===== src/rtl/lcv_mul_seq.sv =====
// Multi-cycle WxW->2W multiplier: one (W/2+1)x(W/2+1) signed multiply stage
// time-shared over four partial products, accumulated into a 2W-bit result.
module lcv_mul_seq #(
  parameter int WIDTH = 32
) (
  input  logic                 clk,
  input  logic                 rst,
  input  logic                 inp_valid,
  output logic                 inp_ready,
  input  logic [WIDTH-1:0]     inp_a,
  input  logic [WIDTH-1:0]     inp_b,
  input  logic                 inp_signed,
  output logic                 outp_valid,
  input  logic                 outp_ready,
  output logic [2*WIDTH-1:0]   outp_prod,
  output logic                 outp_busy
);

  localparam int unsigned W  = WIDTH;
  localparam int unsigned H  = W / 2;
  localparam int unsigned PW = W + 2;
  localparam int unsigned SW = $clog2(W) + 1;

  typedef enum logic [1:0] {IDLE, ISSUE, DRAIN, DONE} state_t;

  state_t                state, state_nxt;
  logic [1:0]            cnt;
  logic [W-1:0]          a_reg, b_reg;
  logic                  sgn_reg;
  logic signed [PW-1:0]  pp_reg;
  logic [SW-1:0]         pp_shift;
  logic                  pp_vld;
  logic [2*W-1:0]        acc;

  logic                  accept_c;
  logic signed [H:0]     a_lo_c, a_hi_c, b_lo_c, b_hi_c;
  logic signed [H:0]     op_x_c, op_y_c;
  logic signed [PW-1:0]  prod_c;
  logic [SW-1:0]         shift_c;
  logic [2*W-1:0]        pp_ext_c;

  // Next-state logic
  always_comb begin
    state_nxt = state;
    accept_c  = 1'b0;
    case (state)
      IDLE: begin
        accept_c = inp_valid;
        if (inp_valid) state_nxt = ISSUE;
      end
      ISSUE: if (cnt == 2'd3) state_nxt = DRAIN;
      DRAIN: state_nxt = DONE;
      DONE:  if (outp_ready) state_nxt = IDLE;
      default: state_nxt = IDLE;
    endcase
  end

  // Operand split: low halves always unsigned, high halves follow the mode
  always_comb begin
    a_lo_c = {1'b0, a_reg[H-1:0]};
    b_lo_c = {1'b0, b_reg[H-1:0]};
    a_hi_c = {sgn_reg & a_reg[W-1], a_reg[W-1:H]};
    b_hi_c = {sgn_reg & b_reg[W-1], b_reg[W-1:H]};
    op_x_c = cnt[1] ? a_hi_c : a_lo_c;
    op_y_c = cnt[0] ? b_hi_c : b_lo_c;
    prod_c = PW'(op_x_c) * PW'(op_y_c);
    case (cnt)
      2'd0:    shift_c = '0;
      2'd3:    shift_c = SW'(W);
      default: shift_c = SW'(H);
    endcase
    pp_ext_c = {{(2*W-PW){pp_reg[PW-1]}}, pp_reg};
  end

  always_ff @(posedge clk or posedge rst) begin
    if (rst) begin
      state      <= IDLE;
      cnt        <= '0;
      a_reg      <= '0;
      b_reg      <= '0;
      sgn_reg    <= 1'b0;
      pp_reg     <= '0;
      pp_shift   <= '0;
      pp_vld     <= 1'b0;
      acc        <= '0;
      inp_ready  <= 1'b1;
      outp_valid <= 1'b0;
      outp_busy  <= 1'b0;
    end else begin
      state      <= state_nxt;
      inp_ready  <= (state_nxt == IDLE);
      outp_valid <= (state_nxt == DONE);
      outp_busy  <= (state_nxt != IDLE);

      pp_reg   <= prod_c;
      pp_shift <= shift_c;
      pp_vld   <= (state == ISSUE);

      if (state == ISSUE) cnt <= cnt + 2'd1;

      if (accept_c) begin
        a_reg   <= inp_a;
        b_reg   <= inp_b;
        sgn_reg <= inp_signed;
        cnt     <= '0;
        acc     <= '0;
      end else if (pp_vld) begin
        acc <= acc + (pp_ext_c << pp_shift);
      end
    end
  end

  // Accumulator is visible directly; consumers qualify it with outp_valid
  assign outp_prod = acc;

endmodule


===== config.mk =====
export PLATFORM = asap7
export DESIGN_NAME = lcv_mul_seq
export DESIGN_NICKNAME = d
export VERILOG_FILES = /design/src/rtl/lcv_mul_seq.sv
export SDC_FILE = /design/constraint.sdc
export NUM_CORES = 1
export LEC_CHECK = 0
export BUFFER_PORTS_ARGS = -buffer_cell BUFx3_ASAP7_75t_R
export CAP_MARGIN = 20
export CORE_MARGIN = 3
export CORE_UTILIZATION = 60
export CORNER = BC
export CTS_BUF_LIST = BUFx8_ASAP7_75t_R
export DETAILED_ROUTE_END_ITERATION = 7
export HOLD_SLACK_MARGIN = 6.0
export PLACE_DENSITY = 0.9
export SLEW_MARGIN = 20
export SYNTH_ARGS = -nofsm -noshare
export SYNTH_HDL_FRONTEND = slang
export SYNTH_SLANG_ARGS = --single-unit

===== constraint.sdc =====
# times in ps, capacitances in fF
create_clock -name clk -period 1605 [get_ports clk]
set_input_delay 160.5 -clock clk [delete_from_list [all_inputs] [get_ports clk]]
set_output_delay 160.5 -clock clk [all_outputs]
set_load 1 [all_outputs]

Word level (Yosys, flattened, before mapping)
Index checks and enable logic that the tools add are counted.
Widths: inputs -> output; s select.

word-level totals
  register bits = 177
  bits of input ports = 69
  output and inout port bits = 67
  word-level logic and storage cells = 41

cells by class
  add/subtract/negate cells = 2
  multipliers = 1
  equal/unequal tests = 5
  shifts and indexed selects = 1
  mux-type cells = 12
  bitwise operators = 2
  reductions and logical operators = 6

operators by type and width
  operator             count
  $mux 64              2
  $add 64x64->64       1
  $shl 64x6->64        1
  $mul 17x17->34       1
  $mux 17              2
  $pmux 6 s2           1
  $mux 2               5
  $eq 2x2->1 const B   4
  $pmux 2 s4           1
  $logic_not 2->1      3
  $reduce_bool 2->1    3
  $add 2x1->2 const B  1
  $and 1x1->1          2
  $eq 2x1->1 const B   1
  $mux 1               1

Logic depth before layout (Yosys ltp)
Gate-level depths: netlist of run 1.

  word-level depth = 4
  gate-level depth with buffers = 32
  mapped depth without buffers = 30

Least setup slack after synthesis of run 1
OpenSTA, ideal clock, no wires.

  path kind = register to register
  start point = register cnt[0]
  end point = register pp_reg[29]
  setup time = 14.7 ps
  arrival time = 748.1 ps
  required time = 1590.3 ps
  slack = 842.3 ps
  cell stages (with the launch flop) = 30
  buffers on the path = 3
  clock period less this slack = 762.7 ps
  cell sequence = DFFASRHQNx1 -> BUFx2 -> AND2x2 -> AOI21x1 -> BUFx2 -> BUFx2 -> AND2x2 -> FAx1 -> INVx1 -> FAx1 -> INVx1 -> AND2x2 -> FAx1 -> XOR2x2 -> FAx1 -> FAx1 -> INVx1 -> AOI221x1 -> AO221x1 -> AO221x1 -> AOI221x1 -> OAI21x1 -> AO32x1 -> MAJx2 -> MAJx2 -> NAND3x1 -> OA211x2 -> OR2x2 -> AND2x2 -> XNOR2x2

between the ends
  cells in the longest elaborated chain, start to end = 2

RTL lines
  item                      RTL line  source
  start: declaration        27        logic [1:0] cnt;
  start signal: assignment  99        if (state == ISSUE) cnt <= cnt + 2'd1;
  $mux 17                   65        op_y_c = cnt[0] ? b_hi_c : b_lo_c;
  $mul 17x17->34            66        prod_c = PW'(op_x_c) * PW'(op_y_c);
  via prod_c[29]            38        logic signed [PW-1:0] prod_c;
  end signal: assignment    95        pp_reg <= prod_c;
  end: declaration          30        logic signed [PW-1:0] pp_reg;

The timed path passes the listed nets, and every way through them passes these cells.
A chain may end at the register's enable or synchronous reset.

Worst setup path in the final report of run 1
  start point = register cnt[1]
  end point = register pp_reg[29]

between the ends
  cells in the longest elaborated chain, start to end = 2

RTL lines
  item            RTL line  source
  $mux 17         64        op_x_c = cnt[1] ? a_hi_c : a_lo_c;
  $mul 17x17->34  66
  via prod_c[29]  38

The timed path passes the listed nets, and every way through them passes these cells.

==> results of run 1 <==
-- logic make-up (layout without fill, tap and decap cells) --
kind of cell	Yosys count	after routing	share of synthesized area (%)
buf+inv	613	688	9.16
compound gates	502	502	16.8
simple gates	865	865	22.8
flops	172	172	19.3
xor+xnor	290	290	13.8
fa+ha+maj	330	330	18.2
other cells	1	172	0.0130
-- metal layers --
metal	global-route usage [%]	share of wire, %	vias to the layer above
M1	-	-	8451
M2	21.0	31	13545
M3	21.7	53	1908
M4	2.82	13	165
M5	2.30	2.8	2
M6	0	0	0
M7	0	0	-
-- worst max-delay path, cell delays in order (launching register included) --
cell                     delay [ps]
DFFASRHQNx1_ASAP7_75t_R          91
INVx2_ASAP7_75t_R                69
AOI21x1_ASAP7_75t_R              65
AND2x2_ASAP7_75t_R               36
FAx1_ASAP7_75t_R                 31
INVx1_ASAP7_75t_R                14
FAx1_ASAP7_75t_R                 57
INVx1_ASAP7_75t_R                13
AND2x2_ASAP7_75t_R               17
FAx1_ASAP7_75t_R                 48
XOR2x2_ASAP7_75t_R               34
FAx1_ASAP7_75t_R                 76
FAx1_ASAP7_75t_R                 44
INVx1_ASAP7_75t_R                12
AOI221x1_ASAP7_75t_R             17
AO221x1_ASAP7_75t_R              25
AO221x1_ASAP7_75t_R              27
AOI221x1_ASAP7_75t_R             18
OAI21x1_ASAP7_75t_R              16
AO32x1_ASAP7_75t_R               25
MAJx2_ASAP7_75t_R                19
MAJx2_ASAP7_75t_R                20
NAND3x1_ASAP7_75t_R              10
OA211x2_ASAP7_75t_R              26
OR2x2_ASAP7_75t_R                20
AND2x2_ASAP7_75t_R               16
XNOR2x2_ASAP7_75t_R              20
-- area by class of cell --
| type | instances | area [um^2] | share of cell area, % |
|---|---|---|---|
| Timing Repair Buffer | 164 | 17.0 | 4.69 |
| Tie cell | 172 | 7.52 | 2.08 |
| Sequential cell | 172 | 65.2 | 18.0 |
| Inverter | 492 | 21.6 | 5.96 |
| Clock inverter | 12 | 1.04 | 0.286 |
| Tap cell | 172 | 5.02 | 1.38 |
| Clock buffer | 20 | 3.50 | 0.966 |
| Multi-Input combinational cell | 1987 | 241 | 66.6 |
-- synth_stat cells, types with 82 or more instances --
cell                     count  area (um^2)
OA21x2_ASAP7_75t_R         148         15.1
XNOR2x2_ASAP7_75t_R        220         35.3
AND2x2_ASAP7_75t_R         331         29.0
NOR2x1_ASAP7_75t_R          85         7.44
DFFASRHQNx1_ASAP7_75t_R    172         65.2
NAND2x1_ASAP7_75t_R        183         16.0
BUFx2_ASAP7_75t_R          111         8.09
MAJx2_ASAP7_75t_R           82         10.8
FAx1_ASAP7_75t_R           248         50.6
AO21x1_ASAP7_75t_R         117         10.2
INVx1_ASAP7_75t_R          489         21.4
OR2x2_ASAP7_75t_R           94         8.22
-- stage by stage --
stage | setup WS [ps] | cell area [um^2] | hold slack (ps)
after detailed placement | 719 | 356 | 38.6
after global placement | 730 | 353 | 38.4
final | 709 | 362 | 38.6
after floorplan | 842 | 345 | 37.3
after global routing | 674 | 362 | 40.1
after CTS | 715 | 361 | 38.7
-- worst min-delay path by stage --
stage                       start  slack, ps            end
floorplan           outp_prod[63]         37  outp_prod[63]
global placement    outp_prod[63]         38  outp_prod[63]
detailed placement  outp_prod[43]         39  outp_prod[43]
CTS                 outp_prod[43]         39  outp_prod[43]
global route        outp_prod[43]         40  outp_prod[43]
finish              outp_prod[43]         39  outp_prod[43]
==> Implementation_results.wiki, run 1 <==
{| class="wikitable"
! Metric !! Value
|-
| Via count of the first global-routing pass || 22535
|-
| Final Critical Period || 896 ps
|-
| Post-cts hold buffer count || 0
|-
| Post-synthesis cell count || around 2800
|-
| Sequential-to-total area share from yosys stat || 19.3%
|-
| Final Hold Violating Endpoints || 0
|-
| Post-route antenna net violation count || 0
|-
| Critical R2R Launch || cnt[1]
|-
| Setup crit start || cnt[1]
|-
| Max Cap Violations || 0
|-
| Async SR Flop Fraction || 100%
|-
| Routed M2 length || ~2200 um
|-
| Pin count of the biggest net entering global routing || 105
|-
| Fin nets || approximately 3300
|-
| Buffer count from post-CTS setup fixing || 0
|-
| Drt total wl || 7340 um
|-
| Number of synthesized register bits || approximately 170
|-
| Worst Skew || approximately 8.9 ps
|-
| Type of origin of the critical path || flip-flop
|-
| Overall via count from detail_route || around 24000
|-
| Post-CTS clock slew at the launch and capture registers of the worst setup and hold paths || 13 ps
|-
| Highest-count cells in the layout ignoring fill and taps || 488 x INVx1_ASAP7_75t_R, 331 x AND2x2_ASAP7_75t_R, 248 x FAx1_ASAP7_75t_R, 220 x XNOR2x2_ASAP7_75t_R, 183 x NAND2x1_ASAP7_75t_R
|-
| Utilization of the core after routing || 66.0%
|-
| Worst min path class || reg2reg
|-
| M3 wirelength from detailed routing || ~3900 um
|-
| Clock Sink Count || 172
|-
| Number of H-tree branching levels || 4
|-
| M4 WL post-DR || 982 um
|-
| Number of buffers between clock root and the deepest sink || 2
|-
| Hold Path Stages || 1
|-
| Via density per instance || 7.54
|-
| Final Max Tran Viols || 0
|-
| Final instance count without filler cells || ~3200
|-
| Setup slack on the worst flop-to-flop path || a little over 700 ps
|-
| Vertical extent of the die || 29.7 um
|-
| Number of flip-flops under the largest register name || 64
|-
| Synth warnings || 1
|-
| Placeable core region || around 550 um^2
|-
| Required arrival time at the worst endpoint || 1643 ps
|-
| CTS tree || built
|-
| Area of the die || just under 900 um^2
|-
| Final-layout setup total negative slack || 0 ps
|-
| Final setup fails || 0
|-
| Post-synth top flop || DFFASRHQNx1_ASAP7_75t_R
|-
| Initial drt markers || approximately 670
|-
| Post-Place Cells || approximately 3200
|-
| Average footprint of a synthesized cell || between 0.1 and 0.15 um^2
|-
| Wire per inst || between 2 and 2.5 um
|-
| Total of fill cells in the finished design || about 2400
|-
| Number of ports placed on the die boundary || 136
|-
| End of the worst register-to-register path || pp_reg[29]
|-
| Transition time at the pin with the least slew margin || roughly 200 ps
|-
| Width of the die || around 30 um
|-
| Result of the run || finished clean
|-
| Ratio of final minimum period to clock period || 55.8%
|-
| Routability Congestion || 0.609
|-
| Slew Limit Headroom || between 30% and 40%
|-
| Syn Std Cell Area || 338 um^2
|-
| Synth-to-layout area growth || 7.33%
|-
| CP arrival || approximately 930 ps
|-
| # DRC || 0
|-
| Pre-Repair DR Iteration Count || 4
|-
| Unrepaired setup endpoints after global routing || false
|-
| Leading cell type in the layout, fill and taps excluded || INVx1_ASAP7_75t_R
|-
| Half-perimeter wire length after detailed placement || 6130 um
|-
| Register-to-Register Path Depth || 26
|-
| Fmax || about 1100 MHz
|-
| CP endpoint || pp_reg[29]
|-
| First-pass GRT wire length || about 12000 um
|-
| Crit. End Element || flip-flop
|-
| Inserted Diodes || 0
|-
| Source-to-sink clock delay at the later pin of the worst-skew pair || between 50 and 60 ps
|-
| Global-route usage over all layers || around a tenth
|-
| Leftover overflow at the end of global routing || 0
|-
| Resized cells post-CTS || 0
|-
| Number of core rows || 86
|-
| Number of distinct library cells after synthesis || 46
|-
| Starting density of the core || between 60% and 70%
|-
| TritonCTS Buffers || 17
|-
| Fraction of final layout cells with drive strength greater than 1 || 39.6%
|-
| Type of the setup path with the least slack || reg2reg
|-
| Largest driver fanout on the critical path || 24
|-
| Total of buffers placed on input and output ports || about 140
|-
| Clock root buffer || BUFx8_ASAP7_75t_R
|}
Power of run 1 is not shown: default switching activity piles up to over one toggle a cycle in this logic, so the estimate is an artifact.
==> run 2, diff against run 1 <==
- clock period: 1605 -> 871 ps (I/O delays scaled with it)
==> Implementation_results.wiki, run 2 (synthesis gave the netlist of run 1 again) <==
{| class="wikitable"
! Metric !! Value
|-
| Vertical extent of the die || between 20 and 30 um
|-
| Number of ports placed on the die boundary || about 140
|-
| TritonCTS Buffers || 17
|-
| Worst min path class || reg2reg
|-
| Number of core rows || 86
|-
| Slew Limit Headroom || 45.3%
|-
| Final Max Tran Viols || 0
|-
| Pre-Repair DR Iteration Count || 6
|-
| Fin nets || approximately 3300
|-
| Largest driver fanout on the critical path || 21
|-
| Gate family responsible for the most delay along the worst path || adder cells
|-
| CTS tree || built
|-
| Leading cell type in the layout, fill and taps excluded || INVx1_ASAP7_75t_R
|-
| Required arrival time at the worst endpoint || a little over 900 ps
|-
| Fmax || roughly 1200 MHz
|-
| Number of H-tree branching levels || 4
|-
| Longest individual stage delay on the worst path || ~85 ps
|-
| Unrepaired setup endpoints after global routing || false
|-
| Highest-count cells in the layout ignoring fill and taps || 491 x INVx1_ASAP7_75t_R, 331 x AND2x2_ASAP7_75t_R, 248 x FAx1_ASAP7_75t_R, 220 x XNOR2x2_ASAP7_75t_R, 183 x NAND2x1_ASAP7_75t_R
|-
| Post-CTS clock slew at the launch and capture registers of the worst setup and hold paths || 14 ps
|-
| Type of the setup path with the least slack || reg2reg
|-
| CP endpoint || pp_reg[29]
|-
| Slowest-stage cell, CP || DFFASRHQNx1_ASAP7_75t_R
|-
| CP arrival || between 800 and 900 ps
|-
| Routability Congestion || just over 0.6
|-
| Setup crit start || cnt[0]
|-
| Leftover overflow at the end of global routing || 0
|-
| Most frequent cell on the critical path || FAx1_ASAP7_75t_R
|-
| Max Cap Violations || 0
|-
| Starting density of the core || between 60% and 70%
|-
| Ratio of final minimum period to clock period || 95.1%
|-
| Total of fill cells in the finished design || 2394
|-
| Crit. End Element || flip-flop
|-
| Type of origin of the critical path || flip-flop
|-
| Via count of the first global-routing pass || approximately 23000
|-
| M4 WL post-DR || approximately 1000 um
|-
| Clock root buffer || BUFx8_ASAP7_75t_R
|-
| Initial drt markers || between 600 and 700
|-
| Placeable core region || 549 um^2
|-
| Routed M2 length || between 2000 and 2500 um
|-
| Via density per instance || around 7.5
|-
| Register-to-Register Path Depth || 27
|-
| End of the worst register-to-register path || pp_reg[29]
|-
| Wire per inst || roughly 2.3 um
|-
| Drt total wl || 7360 um
|-
| Fraction of final layout cells with drive strength greater than 1 || 39.5%
|-
| Number of buffers between clock root and the deepest sink || 2
|-
| First-pass GRT wire length || 11700 um
|-
| Clock Sink Count || about 170
|-
| Critical R2R Launch || cnt[0]
|-
| Width of the die || 29.7 um
|-
| Total of buffers placed on input and output ports || roughly 140
|-
| Final Hold Violating Endpoints || 0
|-
| Post-route cell area || between 300 and 400 um^2
|-
| Area of the die || between 800 and 900 um^2
|-
| # DRC || 0
|-
| Post-DP Area || ~360 um^2
|-
| Number of buffers and inverters on the critical path || 5
|-
| Synth-to-layout area growth || 7.24%
|-
| M3 wirelength from detailed routing || ~3900 um
|-
| Number of flip-flops under the largest register name || 64
|-
| Half-perimeter wire length after detailed placement || ~6100 um
|-
| Final Critical Period || roughly 830 ps
|-
| Setup slack on the worst flop-to-flop path || between 40 and 50 ps
|-
| Critical path depth || 27
|-
| Inserted Diodes || 0
|-
| Post-route antenna net violation count || 0
|-
| Post-cts hold buffer count || 0
|-
| Source-to-sink clock delay at the later pin of the worst-skew pair || between 50 and 60 ps
|-
| Overall via count from detail_route || between 20000 and 25000
|-
| Final setup fails || 0
|-
| Transition time at the pin with the least slew margin || ~180 ps
|-
| Global-route usage over all layers || between 9 and 10%
|-
| Pin count of the biggest net entering global routing || 129
|-
| Final-layout setup total negative slack || 0 ps
|-
| Worst Skew || between 9 and 10 ps
|-
| Result of the run || finished clean
|}
## run 2: changes by cell type in the layout (fill, tap and decap cells not counted), sizes merged
cell	before	now
BUF	184	186
AOI21	56	57
## run 2: metal layers
layer	vias up	part of all wire, %	global-route usage [%]
M7	-	0	0.0313
M6	0	0	0
M5	4	2.9	2.25
M4	185	14	3.76
M3	1928	53	21.6
M2	13496	30	20.6
M1	8465	-	-
## run 2: layout make-up
class / instances / area (um^2) / area share [%]
inverter: 492 / 21.6 / 5.97
sequential: 172 / 65.2 / 18.0
timing repair buffer: 166 / 16.7 / 4.62
multi-input combinational: 1988 / 242 / 66.7
tap: 172 / 5.02 / 1.39
clock inverter: 12 / 0.875 / 0.242
clock buffer: 20 / 3.50 / 0.966
tie: 172 / 7.52 / 2.08
## run 2: worst register-to-register path, stage by stage, from the launching register on
cell and delay (ps):
DFFASRHQNx1_ASAP7_75t_R 85, INVx3_ASAP7_75t_R 46, AOI21x1_ASAP7_75t_R 63, AND2x2_ASAP7_75t_R 36, FAx1_ASAP7_75t_R 29, INVx1_ASAP7_75t_R 15, FAx1_ASAP7_75t_R 54, INVx1_ASAP7_75t_R 15
AND2x2_ASAP7_75t_R 18, FAx1_ASAP7_75t_R 50, XOR2x2_ASAP7_75t_R 35, FAx1_ASAP7_75t_R 40, BUFx3_ASAP7_75t_R 22, FAx1_ASAP7_75t_R 20, INVx1_ASAP7_75t_R 11, AOI221x1_ASAP7_75t_R 17
AO221x1_ASAP7_75t_R 34, AO221x1_ASAP7_75t_R 28, AOI221x1_ASAP7_75t_R 15, OAI21x1_ASAP7_75t_R 11, AO32x1_ASAP7_75t_R 27, MAJx2_ASAP7_75t_R 23, MAJx2_ASAP7_75t_R 22, NAND3x1_ASAP7_75t_R 14
OA211x2_ASAP7_75t_R 25, OR2x2_ASAP7_75t_R 18, AND2x2_ASAP7_75t_R 15, XNOR2x2_ASAP7_75t_R 20
## run 2: worst min path at each step
stage	startpoint	end	cells after the start
3_5_place_dp	outp_prod[63]	outp_prod[63]	1
6_report	outp_prod[33]	outp_prod[33]	1
4_1_cts	outp_prod[63]	outp_prod[63]	1
2_1_floorplan	outp_prod[63]	outp_prod[63]	1
3_3_place_gp	outp_prod[63]	outp_prod[63]	1
5_1_grt	inp_b[1]	b_reg[1]	2
## run 2: metrics by stage
step / setup slack (ps) / hold slack, ps / std cells / util [%]
final: 42.7 / 39.1 / 3194 / 65.9
after global routing: 12.3 / 36.4 / 3194 / 65.9
after CTS: 10.9 / 39.2 / 3185 / 65.6
after detailed placement: 14.0 / 38.7 / 3153 / 64.8
after global placement: 30.1 / 38.5 / 3146 / 64.5
after floorplan: 108 / 37.3 / 2944 / -
## run 2: repair_timing
| action | 4_1_cts | 5_1_grt |
|---|---|---|
| resized for setup | 0 | 1 |
| endpoints found under the setup margin | 0 | 3 |
| setup buffers | 0 | 1 |
Power of run 2 is left out for the same reason.
==> run 3, diff against run 2 <==
- MAX_ROUTING_LAYER: default -> M5
- REMOVE_ABC_BUFFERS: default -> 1
==> Implementation_results.wiki, run 3 (synthesis gave the netlist of run 1 again) <==
{| class="wikitable"
! Metric !! Value
|-
| Routed M2 length || between 2000 and 2500 um
|-
| First-pass GRT wire length || around 12000 um
|-
| Fin nets || about 3300
|-
| Fraction of final layout cells with drive strength greater than 1 || just under 40%
|-
| CTS tree || built
|-
| Pin count of the biggest net entering global routing || 118
|-
| Source-to-sink clock delay at the later pin of the worst-skew pair || ~58 ps
|-
| Pre-Repair DR Iteration Count || 4
|-
| Post-route antenna net violation count || 0
|-
| Type of the setup path with the least slack || reg2reg
|-
| Unrepaired setup endpoints after global routing || false
|-
| Required arrival time at the worst endpoint || 908 ps
|-
| Worst min path class || reg2reg
|-
| Max Cap Violations || 0
|-
| Highest-count cells in the layout ignoring fill and taps || 489 x INVx1_ASAP7_75t_R, 331 x AND2x2_ASAP7_75t_R, 248 x FAx1_ASAP7_75t_R, 220 x XNOR2x2_ASAP7_75t_R, 183 x NAND2x1_ASAP7_75t_R
|-
| Fmax || between 1000 and 1500 MHz
|-
| Type of origin of the critical path || flip-flop
|-
| Wire per inst || about 2.3 um
|-
| Ratio of final minimum period to clock period || 93.8%
|-
| Final Critical Period || roughly 800 ps
|-
| Number of H-tree branching levels || 4
|-
| Final Hold Violating Endpoints || 0
|-
| Via density per instance || approximately 7.5
|-
| Initial drt markers || 628
|-
| Largest driver fanout on the critical path || 21
|-
| Worst hold slack across all endpoints || slightly below 40 ps
|-
| Number of core rows || 86
|-
| Via count of the first global-routing pass || between 20000 and 25000
|-
| Area of the die || slightly below 900 um^2
|-
| Placeable core region || roughly 550 um^2
|-
| Starting density of the core || 61.5%
|-
| Synth-to-layout area growth || 7.31%
|-
| Inserted Diodes || 0
|-
| Final setup fails || 0
|-
| Total of buffers placed on input and output ports || 135
|-
| Number of ports placed on the die boundary || approximately 140
|-
| Leading cell type in the layout, fill and taps excluded || INVx1_ASAP7_75t_R
|-
| Post-CTS clock slew at the launch and capture registers of the worst setup and hold paths || between 15 and 20 ps
|-
| Leftover overflow at the end of global routing || 0
|-
| TritonCTS Buffers || 17
|-
| Drt total wl || ~7400 um
|-
| Result of the run || finished clean
|-
| # DRC || 0
|-
| Number of buffers between clock root and the deepest sink || 2
|-
| Half-perimeter wire length after detailed placement || approximately 6100 um
|-
| Final-layout setup total negative slack || 0 ps
|-
| Width of the die || around 30 um
|-
| Transition time at the pin with the least slew margin || 289 ps
|-
| Post-cts hold buffer count || 0
|-
| Slew Limit Headroom || 9.56%
|-
| Overall via count from detail_route || between 20000 and 25000
|-
| Routability Congestion || between 0.7 and 0.8
|-
| CP arrival || ~850 ps
|-
| Crit. End Element || flip-flop
|-
| Resized cells post-CTS || 0
|-
| M3 wirelength from detailed routing || roughly 3900 um
|-
| M4 WL post-DR || roughly 1000 um
|-
| Vertical extent of the die || roughly 30 um
|-
| Global-route usage over all layers || ~13%
|-
| Final Max Tran Viols || 0
|-
| Clock root buffer || BUFx8_ASAP7_75t_R
|-
| Worst Skew || between 10 and 15 ps
|-
| Clock Sink Count || about 170
|-
| Number of flip-flops under the largest register name || 64
|}
[run 3: cell types whose count changed in the layout (fill, tap and decap cells not counted), sizes merged]
cell / before / now
BUF: 186 / 188
CKINVDC: 0 / 2
INV: 504 / 502
AOI21: 57 / 56
[run 3: worst paths after layout]
check | from | end | slack [ps] | depth (start not counted)
worst min register to register | outp_prod[33] | outp_prod[33] | 39 | 1
min in group asynchronous | rst | outp_prod[13] | 40 | 2
worst min-delay path | outp_prod[33] | outp_prod[33] | 39 | 1
worst max register to register | cnt[0] | pp_reg[29] | 54 | 27
worst max-delay path | cnt[0] | pp_reg[29] | 54 | 27
max in group asynchronous | rst | b_reg[25] | 674 | 4
[run 3: metal layers]
| layer | global-route usage (%) | share of wire, % | up-vias |
|---|---|---|---|
| M7 | - | 0 | - |
| M6 | - | 0 | 0 |
| M1 | - | - | 8464 |
| M5 | 2.27 | 2.9 | 0 |
| M3 | 21.6 | 53 | 1938 |
| M4 | 3.45 | 14 | 211 |
| M2 | 20.7 | 30 | 13379 |
[run 3: cell type report]
cell class,count,area [um^2]
multi-input cells,1987,241
fillers,2429,187
flip-flops and latches,172,65.2
inverters,492,21.6
repair buffers,168,16.5
tie cells,172,7.52
well taps,172,5.02
clock buffers,20,3.50
clock inverters,12,1.46
[run 3: timing repair]
action / 4_1_cts / 5_1_grt
endpoints found under the setup margin: 0 / 1
endpoints found under the hold margin: 0 / 0
setup buffers: 0 / 2
[run 3: through the flow]
| step | util [%] | cell area (um^2) | worst slack, ps | cells |
|---|---|---|---|---|
| detailed placement | 64.8 | 356 | 36.3 | 3155 |
| global route | 66.0 | 362 | 38.7 | 3195 |
| CTS | 65.7 | 361 | 30.0 | 3187 |
| global placement | 64.5 | 354 | 49.7 | 3147 |
| floorplan | - | 336 | 50.0 | 2823 |
| finish | 66.0 | 362 | 54.4 | 3195 |
[run 3: worst max-delay path: stages, from the launching register on]
cell                     delay [ps]
DFFASRHQNx1_ASAP7_75t_R          82
INVx3_ASAP7_75t_R                42
AOI21x1_ASAP7_75t_R              67
AND2x2_ASAP7_75t_R               27
FAx1_ASAP7_75t_R                 32
INVx1_ASAP7_75t_R                15
FAx1_ASAP7_75t_R                 55
INVx1_ASAP7_75t_R                13
AND2x2_ASAP7_75t_R               17
FAx1_ASAP7_75t_R                 48
XOR2x2_ASAP7_75t_R               34
FAx1_ASAP7_75t_R                 36
BUFx3_ASAP7_75t_R                19
FAx1_ASAP7_75t_R                 19
INVx1_ASAP7_75t_R                12
AOI221x1_ASAP7_75t_R             17
AO221x1_ASAP7_75t_R              32
AO221x1_ASAP7_75t_R              28
AOI221x1_ASAP7_75t_R             15
OAI21x1_ASAP7_75t_R              11
AO32x1_ASAP7_75t_R               26
MAJx2_ASAP7_75t_R                22
MAJx2_ASAP7_75t_R                22
NAND3x1_ASAP7_75t_R              13
OA211x2_ASAP7_75t_R              24
OR2x2_ASAP7_75t_R                18
AND2x2_ASAP7_75t_R               15
XNOR2x2_ASAP7_75t_R              20
Power of run 3 is left out for the same reason.
